--- config.mk ---
export PLATFORM = ihp-sg13g2
export DESIGN_NAME = writeback_stage_flat
export DESIGN_NICKNAME = d
export VERILOG_FILES = /design/src/rtl/writeback_stage_if.sv /design/src/rtl/writeback_stage.sv /design/src/flat_wrapper.sv
export SDC_FILE = /design/constraint.sdc
export NUM_CORES = 1
export LEC_CHECK = 0
export ABC_AREA = 0
export BUFFER_PORTS_ARGS = -buffer_cell sg13g2_buf_2
export CAP_MARGIN = 15
export CORE_AREA = 22 22 178 243
export CTS_CLUSTER_DIAMETER = 200
export DETAILED_ROUTE_END_ITERATION = 6
export DIE_AREA = 0 0 200 265
export PLACE_DENSITY = 0.74
export SETUP_SLACK_MARGIN = 0.02
export SLEW_MARGIN = 10
export SYNTH_ARGS = -nofsm -noshare
export SYNTH_HDL_FRONTEND = slang
export SYNTH_SLANG_ARGS = --single-unit
--- constraint.sdc ---
create_clock -name clk -period 1.8 [get_ports clk]
set_input_delay 0.09 -clock clk [delete_from_list [all_inputs] [get_ports clk]]
set_output_delay 0.09 -clock clk [all_outputs]
set_load 0.03 [all_outputs]
--- src/rtl/writeback_stage_if.sv ---
// Memory-stage to writeback-stage bus: instruction handshake plus the load response channel.
// The memory stage is the master; the writeback stage is the slave and returns in_ready.
interface writeback_stage_if;
  logic        in_valid;
  logic        in_ready;
  logic [31:0] in_pc;
  logic [31:0] in_alu_result;
  logic [4:0]  in_rd;
  logic        in_regwen;
  logic [1:0]  in_wb_sel;
  logic [2:0]  in_load_type;
  logic        mem_rsp_valid;
  logic [31:0] mem_rsp_data;

  modport master (
    output in_valid, in_pc, in_alu_result, in_rd, in_regwen, in_wb_sel, in_load_type,
    output mem_rsp_valid, mem_rsp_data,
    input  in_ready
  );

  modport slave (
    input  in_valid, in_pc, in_alu_result, in_rd, in_regwen, in_wb_sel, in_load_type,
    input  mem_rsp_valid, mem_rsp_data,
    output in_ready
  );
endinterface

--- src/rtl/writeback_stage.sv ---
// Final pipeline stage: selects the writeback value, waits (with timeout) for load data,
// drives the register-file write port and counts retired instructions.
module writeback_stage #(
  parameter int unsigned MEM_TIMEOUT = 16,
  parameter int unsigned CNT_W       = 64
) (
  input  logic               clk,
  input  logic               reset,
  writeback_stage_if.slave   bus,
  output logic [4:0]         wb_rd,
  output logic [31:0]        wb_data,
  output logic               wb_regwen,
  output logic               retire,
  output logic               load_err,
  output logic [CNT_W-1:0]   instret
);

  localparam logic [7:0] TimeoutLast = 8'(MEM_TIMEOUT - 1);

  typedef enum logic [0:0] {StIdle, StWaitMem} state_e;

  state_e             state_q;
  logic [4:0]         rd_q;
  logic               regwen_q;
  logic [2:0]         lt_q;
  logic [1:0]         off_q;
  logic [7:0]         cnt_q;
  logic [4:0]         wb_rd_q;
  logic [31:0]        wb_data_q;
  logic               wb_regwen_q;
  logic               retire_q;
  logic               load_err_q;
  logic [CNT_W-1:0]   instret_q;

  logic [7:0]         byte_v;
  logic [15:0]        half_v;
  logic [31:0]        load_val;
  logic               load_ok;

  assign bus.in_ready = (state_q == StIdle);
  assign wb_rd        = wb_rd_q;
  assign wb_data      = wb_data_q;
  assign wb_regwen    = wb_regwen_q;
  assign retire       = retire_q;
  assign load_err     = load_err_q;
  assign instret      = instret_q;

  // Extract the addressed byte/halfword from the aligned response word.
  always_comb begin
    load_ok  = 1'b1;
    load_val = '0;
    case (off_q)
      2'd0:    byte_v = bus.mem_rsp_data[7:0];
      2'd1:    byte_v = bus.mem_rsp_data[15:8];
      2'd2:    byte_v = bus.mem_rsp_data[23:16];
      default: byte_v = bus.mem_rsp_data[31:24];
    endcase
    half_v = off_q[1] ? bus.mem_rsp_data[31:16] : bus.mem_rsp_data[15:0];
    case (lt_q)
      3'b000:  load_val = {{24{byte_v[7]}}, byte_v};
      3'b100:  load_val = {24'h0, byte_v};
      3'b001:  load_val = {{16{half_v[15]}}, half_v};
      3'b101:  load_val = {16'h0, half_v};
      3'b010:  load_val = bus.mem_rsp_data;
      default: load_ok  = 1'b0;
    endcase
  end

  always_ff @(posedge clk) begin
    if (!reset) begin
      state_q     <= StIdle;
      rd_q        <= '0;
      regwen_q    <= 1'b0;
      lt_q        <= '0;
      off_q       <= '0;
      cnt_q       <= '0;
      wb_rd_q     <= '0;
      wb_data_q   <= '0;
      wb_regwen_q <= 1'b0;
      retire_q    <= 1'b0;
      load_err_q  <= 1'b0;
      instret_q   <= '0;
    end else begin
      wb_rd_q     <= '0;
      wb_data_q   <= '0;
      wb_regwen_q <= 1'b0;
      retire_q    <= 1'b0;
      load_err_q  <= 1'b0;
      case (state_q)
        StIdle: begin
          if (bus.in_valid) begin
            if (bus.in_wb_sel == 2'b01) begin
              rd_q     <= bus.in_rd;
              regwen_q <= bus.in_regwen;
              lt_q     <= bus.in_load_type;
              off_q    <= bus.in_alu_result[1:0];
              cnt_q    <= '0;
              state_q  <= StWaitMem;
            end else begin
              retire_q    <= 1'b1;
              instret_q   <= instret_q + CNT_W'(1);
              wb_rd_q     <= bus.in_rd;
              wb_regwen_q <= bus.in_regwen && (bus.in_rd != 5'd0) && (bus.in_wb_sel != 2'b11);
              case (bus.in_wb_sel)
                2'b00:   wb_data_q <= bus.in_alu_result;
                2'b10:   wb_data_q <= bus.in_pc + 32'd4;
                default: wb_data_q <= '0;
              endcase
            end
          end
        end
        StWaitMem: begin
          // A response arriving in the final wait cycle takes priority over the timeout.
          if (bus.mem_rsp_valid) begin
            retire_q    <= 1'b1;
            instret_q   <= instret_q + CNT_W'(1);
            wb_rd_q     <= rd_q;
            wb_data_q   <= load_ok ? load_val : 32'h0;
            wb_regwen_q <= regwen_q && (rd_q != 5'd0) && load_ok;
            load_err_q  <= !load_ok;
            state_q     <= StIdle;
          end else if (cnt_q == TimeoutLast) begin
            load_err_q <= 1'b1;
            state_q    <= StIdle;
          end else begin
            cnt_q <= cnt_q + 8'd1;
          end
        end
        default: state_q <= StIdle;
      endcase
    end
  end

endmodule

--- src/flat_wrapper.sv ---
// flat-port wrapper written by rule: the top's interface ports become plain ports
module writeback_stage_flat 
#(
  parameter int unsigned MEM_TIMEOUT = 16,
  parameter int unsigned CNT_W       = 64
)
  (clk, reset, wb_rd, wb_data, wb_regwen, retire, load_err, instret, bus_in_valid, bus_in_pc, bus_in_alu_result, bus_in_rd, bus_in_regwen, bus_in_wb_sel, bus_in_load_type, bus_mem_rsp_valid, bus_mem_rsp_data, bus_in_ready);
  writeback_stage_if bus_i ();
  input  logic clk;
  input  logic reset;
  output logic [4:0] wb_rd;
  output logic [31:0] wb_data;
  output logic wb_regwen;
  output logic retire;
  output logic load_err;
  output logic [CNT_W-1:0] instret;
  input wire logic [$bits(bus_i.in_valid)-1:0] bus_in_valid;
  input wire logic [$bits(bus_i.in_pc)-1:0] bus_in_pc;
  input wire logic [$bits(bus_i.in_alu_result)-1:0] bus_in_alu_result;
  input wire logic [$bits(bus_i.in_rd)-1:0] bus_in_rd;
  input wire logic [$bits(bus_i.in_regwen)-1:0] bus_in_regwen;
  input wire logic [$bits(bus_i.in_wb_sel)-1:0] bus_in_wb_sel;
  input wire logic [$bits(bus_i.in_load_type)-1:0] bus_in_load_type;
  input wire logic [$bits(bus_i.mem_rsp_valid)-1:0] bus_mem_rsp_valid;
  input wire logic [$bits(bus_i.mem_rsp_data)-1:0] bus_mem_rsp_data;
  output wire logic [$bits(bus_i.in_ready)-1:0] bus_in_ready;
  assign bus_i.in_valid = bus_in_valid;
  assign bus_i.in_pc = bus_in_pc;
  assign bus_i.in_alu_result = bus_in_alu_result;
  assign bus_i.in_rd = bus_in_rd;
  assign bus_i.in_regwen = bus_in_regwen;
  assign bus_i.in_wb_sel = bus_in_wb_sel;
  assign bus_i.in_load_type = bus_in_load_type;
  assign bus_i.mem_rsp_valid = bus_mem_rsp_valid;
  assign bus_i.mem_rsp_data = bus_mem_rsp_data;
  assign bus_in_ready = bus_i.in_ready;
  writeback_stage #(.MEM_TIMEOUT(MEM_TIMEOUT), .CNT_W(CNT_W)) u_core (.clk(clk), .reset(reset), .bus(bus_i), .wb_rd(wb_rd), .wb_data(wb_data), .wb_regwen(wb_regwen), .retire(retire), .load_err(load_err), .instret(instret));
endmodule
==> results of run 1 <==
flip-flops by register name (all words and copies together), names as in the netlist:
name	cells
u_core.wb_data	32
u_core.cnt_q	8
u_core.retire	1
u_core.load_err	1
u_core.state_q	1
u_core.off_q	2
u_core.regwen_q	1
u_core.wb_regwen	1
u_core.lt_q	3
u_core.rd_q	5
u_core.instret	64
u_core.wb_rd	5
cell type report:
cell class              instances  area, um^2
fillers                      1870       14500
multi-input cells             692        7370
flip-flops and latches        124        6070
repair buffers                350        3470
clock buffers                  49        1500
tie cells                     124         900
inverters                      42         229
clock inverters                 4        21.8
power by group through the flow:
stage,Combinational [mW],Clock (mW),Sequential (mW)
2_1_floorplan,0.261,0,3.86
3_3_place_gp,0.489,0,3.84
3_5_place_dp,0.496,0,3.84
4_1_cts,0.577,3.75,3.81
5_1_grt,0.644,3.88,3.81
6_report,0.591,3.71,3.81
through the flow:
step	power [mW]	utilization, %
floorplan	4.13	-
global placement	4.33	50.1
detailed placement	4.33	50.1
CTS	8.13	57.2
global route	8.34	57.4
finish	8.11	57.4
layer usage:
metal | vias to the layer above | global-route usage (%) | routed length (um)
Metal5 | - | 0 | 23
Metal4 | 5 | 0.902 | 2400
Metal3 | 290 | 13.5 | 15500
Metal2 | 3683 | 25.2 | 20300
Metal1 | 4149 | - | -
tightest hold or removal path, cell delays in order:
cell and delay [ns]:
buf_2 0.07, a22oi_1 0.08, a221oi_1 0.08
worst paths after layout:
path / start / to / slack (ns) / depth (start not counted)
setup reg to reg: u_core.lt_q[0] / u_core.wb_data[4] / 0.15 / 7
hold / removal: bus_in_alu_result[20] / u_core.wb_data[20] / 0.009 / 3
hold reg to reg: u_core.regwen_q / u_core.regwen_q / 0.31 / 2
setup / recovery: u_core.lt_q[0] / u_core.wb_data[4] / 0.15 / 7
cell usage in the layout, fill, tap and decap left out, drive strengths merged:
cell type	n
a22oi	26
nor2	88
mux2	62
dfrbpq	124
nand2b	12
xor2	14
o21ai	77
a21o	7
and3	8
nand3b	3
or2	10
nor4	32
tiehi	124
nor2b	15
buf	342
inv	46
and2	58
nand2	66
a21oi	42
nor3	37
mux4	1
a221oi	13
dlygate4sd3	57
xnor2	15
or3	14
or4	1
and4	6
nand3	55
nand4	30
logic make-up after synthesis:
family          share of synthesized area [%]
simple gates                             28.7
compound gates                           11.4
buf+inv                                  6.78
flops                                    42.1
mux                                      8.06
xor+xnor                                 2.92
other cells                            0.0503
timing repair:
item,CTS,global route
hold buffers,55,2
endpoints found under the setup margin,0,8
setup buffers,0,2
endpoints found under the hold margin,44,2
resized for setup,0,2
==> results.json, run 1 <==
{
  "clockBufferDepth": 3,
  "die_area_mm2": 0.0530,
  "internal_power_mw": 6.69,
  "clkSlewWorstSetupHoldPaths_ns": 0.02,
  "critPathCaptureType": "flop",
  "pwr-share-clk_pct": 45.7,
  "postPlaceCellArea_mm2": 0.0171,
  "swShare_pct": 17.5,
  "vias": 8127,
  "timing.setup.tns_ns": 0,
  "synth.area.top_cells": "dfrbpq_1, mux2_1, o21ai_1",
  "irDropWorstVdd_uv": 5720,
  "yosys.area.top_type": "dfrbpq_1",
  "drive_above_1_share_pct": 21.7,
  "first_pass_iters": 5,
  "yosys-top-cells-count": "dfrbpq_1, nor2_1, o21ai_1",
  "root_buffer": "buf_8",
  "antenna_found_initial": 0,
  "syn_inst": 942,
  "violations": "max-fanout violations",
  "worstSetupPathType": "reg -> reg",
  "area_growth_pct": 35.7,
  "tap_cells": 0,
  "dp_slack_ns": 0.201,
  "drtAntennaViolNets": 0,
  "path_cells": "nor2_2 > buf_1 > and2_1 > a21o_1 > a221oi_1 > o21ai_1 > dlygate4sd3_1",
  "cp.arrival_ns": 1.90,
  "min_period_over_period_pct": 91.9,
  "drv_fanout": 1,
  "htreeDepth": 5,
  "powerDensity_mw_per_mm2": 414,
  "grt_max_degree": 17,
  "portBuffers": 215,
  "final_cells": 1385,
  "leakagePower_nw": 1030,
  "cp_max_fo": 8,
  "io-pin-count": 216,
  "yosysMostFrequentCell": "dfrbpq_1",
  "synthDistinctLibCells": 35,
  "slew_headroom_pct": 83.9,
  "cts_sinks": 124,
  "grt_pass1_vias": 7941,
  "start_util_pct": 42.3,
  "finalCriticalPeriod_ns": 1.65,
  "setup_ws_ns": 0.146,
  "fin_area_mm2": 0.0196,
  "cpPeakStageDelay_ns": 0.40,
  "vias_per_cell": 5.87,
  "crit_required_ns": 2.04,
  "netlist.area_leader.share_pct": 42.1,
  "grt_setup_unrepaired": "no",
  "pwr-share-comb_pct": 7.3,
  "dp_hpwl_um": 30000,
  "insertion_delay_ns": 0.37,
  "insertedDiodeCount": 0,
  "globalplace.congestion": 0.595,
  "p_sw_mw": 1.42,
  "core_mm2": 0.0341,
  "cts_tree": "done",
  "fp-row-count": 58,
  "whs_ns": 0.00851,
  "grt.overflow.total": 0,
  "p_seq_share_pct": 47.0,
  "seq_area_frac_synth_pct": 42.1,
  "dp_cells": 1273,
  "setup_violations": 0,
  "die_w_um": 200,
  "worst-path-buf-inv": 2,
  "max_freq_mhz": 605,
  "cts_buffers": 49,
  "ys_seq_elements": 124,
  "slowest_stage": "dlygate4sd3_1",
  "drv_slew": 0,
  "worst_pin_slew_ns": 0.405,
  "cp_top_family": "buffers and inverters",
  "worstSetupStartpointType": "flop",
  "drtIter0Drc": 527,
  "finalHoldViolCount": 0,
  "nets": 1494,
  "die_h_um": 265,
  "hp-class": "in -> reg",
  "cap_violations": 0,
  "avgSynthCellArea_um2": 15.3,
  "clock_skew_ns": 0.00478,
  "synth_ff_type": "dfrbpq_1",
  "yosysWarnings": 1,
  "netlist_area_mm2": 0.0144,
  "status": "complete, but fails checks",
  "drcViolationCount": 0,
  "track_usage_pct": 9.56,
  "wirelength_um": 38200,
  "grt_pass1_wl_um": 56800,
  "drt-wirelength-per-cell_um": 27.6
}
No activity file was read; power rests on OpenSTA's default activity.
==> run 2: changes to the inputs <==
- PLACE_DENSITY: 0.74 -> 0.77
- clock period: 1.8 -> 1.35 ns (I/O delays scaled with it)
==> results.json, run 2 (same netlist as run 1, synthesis figures left out) <==
{
  "path_cells": "nand4_1 > buf_1 > buf_1 > buf_1 > buf_1 > buf_1 > buf_1 > buf_1 > buf_1 > buf_1 > buf_1 > buf_1 > nor2_2 > mux2_1",
  "drcViolationCount": 0,
  "dp_hpwl_um": 31400,
  "grt_pass1_vias": 8463,
  "violations": "max-fanout violations, negative setup slack",
  "drv_slew": 0,
  "root_buffer": "buf_8",
  "fin_total_pwr_mw": 11.0,
  "grt_setup_unrepaired": "yes",
  "grt.overflow.total": 0,
  "critPathMostFrequentCell": "buf_1",
  "worstSetupPathType": "reg -> reg",
  "htreeDepth": 5,
  "finalHoldViolCount": 0,
  "tap_cells": 0,
  "finalCriticalPeriod_ns": 1.43,
  "timing.setup.tns_ns": -0.660,
  "first_pass_iters": 5,
  "portBuffers": 215,
  "cts_buffers": 49,
  "start_util_pct": 42.3,
  "layout_commonest_cell": "buf_2",
  "drtIter0Drc": 715,
  "nets": 1647,
  "setup_ws_ns": -0.0828,
  "core_mm2": 0.0341,
  "status": "complete, but fails checks",
  "track_usage_pct": 10.4,
  "grt_max_degree": 17,
  "drt-wirelength-per-cell_um": 28.1,
  "cp.arrival_ns": 1.68,
  "fp-row-count": 58,
  "fin_util_pct": 62.9,
  "hp-class": "in -> reg",
  "vias": 9050,
  "largest_reg_flops": 64,
  "die_area_mm2": 0.0530,
  "insertion_delay_ns": 0.37,
  "critPathCaptureType": "flop",
  "setup_violations": 23,
  "clkSlewWorstSetupHoldPaths_ns": 0.02,
  "drv_fanout": 1,
  "min_period_over_period_pct": 106,
  "cpPeakStageDelay_ns": 0.18,
  "wirelength_um": 43500,
  "powerDensity_mw_per_mm2": 511,
  "worst_pin_slew_ns": 0.343,
  "clock_skew_ns": 0.00934,
  "slew_headroom_pct": 86.3,
  "drtAntennaViolNets": 0,
  "cts_tree": "done",
  "area_growth_pct": 48.7,
  "grt_pass1_wl_um": 61400,
  "final_cells": 1545,
  "io-pin-count": 216,
  "irDropWorstVdd_uv": 6920,
  "antenna_found_initial": 0,
  "worstSetupStartpointType": "flop",
  "drive_above_1_share_pct": 25.3,
  "globalplace.congestion": 0.616,
  "dp_cells": 1366,
  "insertedDiodeCount": 0,
  "vias_per_cell": 5.86,
  "cts_sinks": 124,
  "cap_violations": 0,
  "max_freq_mhz": 698,
  "cp_max_fo": 2,
  "clockBufferDepth": 3,
  "crit_required_ns": 1.60,
  "die_h_um": 265,
  "final_cell_mix": "buf_2, buf_1, tiehi",
  "leakagePower_nw": 960,
  "slowest_stage": "dfrbpq_2",
  "die_w_um": 200
}
run 2: cell types whose count changed in the layout (fill, tap and decap cells not counted), moves of 9 or more:
cell,change
buf_1,+110
buf_2,+19
buf_8,+12
dfrbpq_1,-24
dfrbpq_2,+24
dlygate4sd3_1,+9
nor3_1,-11
nor3_2,+11
nor4_1,-9
nor4_2,+9
run 2: report_power, final:
| group | internal [mW] | switching (mW) |
|---|---|---|
| combinational | 0.386 | 0.472 |
| clock | 3.57 | 1.45 |
| sequential | 5.06 | 0.0193 |
run 2: per-layer routing:
layer / GRT usage [%] / routed length, um / vias up
Metal1: - / - / 4472
Metal2: 27.8 / 23000 / 4097
Metal3: 14.2 / 17000 / 475
Metal4: 1.26 / 3510 / 6
Metal5: 0 / 31 / -
run 2: stage by stage:
step,worst slack (ns),area [um^2],hold slack [ns]
after global placement,-0.0318,17900,0.246
after floorplan,-0.0499,15400,0.173
after detailed placement,-0.0959,17900,0.270
final,-0.0828,21500,0.0262
after global routing,-0.188,21500,0.0151
after CTS,-0.0149,20900,0.000803
run 2: final cells by class:
cell class	count	area (um^2)
Fill cell	1682	12600
Multi-Input combinational cell	692	7570
Sequential cell	124	6120
Timing Repair Buffer	503	5060
Clock buffer	56	1550
Tie cell	124	900
Inverter	42	229
Clock inverter	4	21.8
run 2: what timing repair did:
item	4_1_cts	5_1_grt
hold buffers	64	2
setup endpoints to repair	42	52
endpoints found under the hold margin	45	1
pin swaps	24	24
resized for setup	25	46
setup buffers	24	30
run 2: critical path, delay by kind of cell (launching register included):
family                 cells  cell delay [ns]
multiplexers               1             0.15
AND/OR/NAND/NOR            2             0.20
buffers and inverters     11             0.77
flip-flops                 1             0.18
run 2: path summary, 6_finish.rpt:
| check | startpoint | to | slack [ns] | cells after the start |
|---|---|---|---|---|
| setup / recovery | u_core.instret[17] | u_core.instret[18] | -0.08 | 14 |
| hold / removal | bus_in_pc[20] | u_core.wb_data[20] | 0.03 | 4 |
| setup reg to reg | u_core.instret[17] | u_core.instret[18] | -0.08 | 14 |
| hold reg to reg | u_core.regwen_q | u_core.regwen_q | 0.32 | 2 |
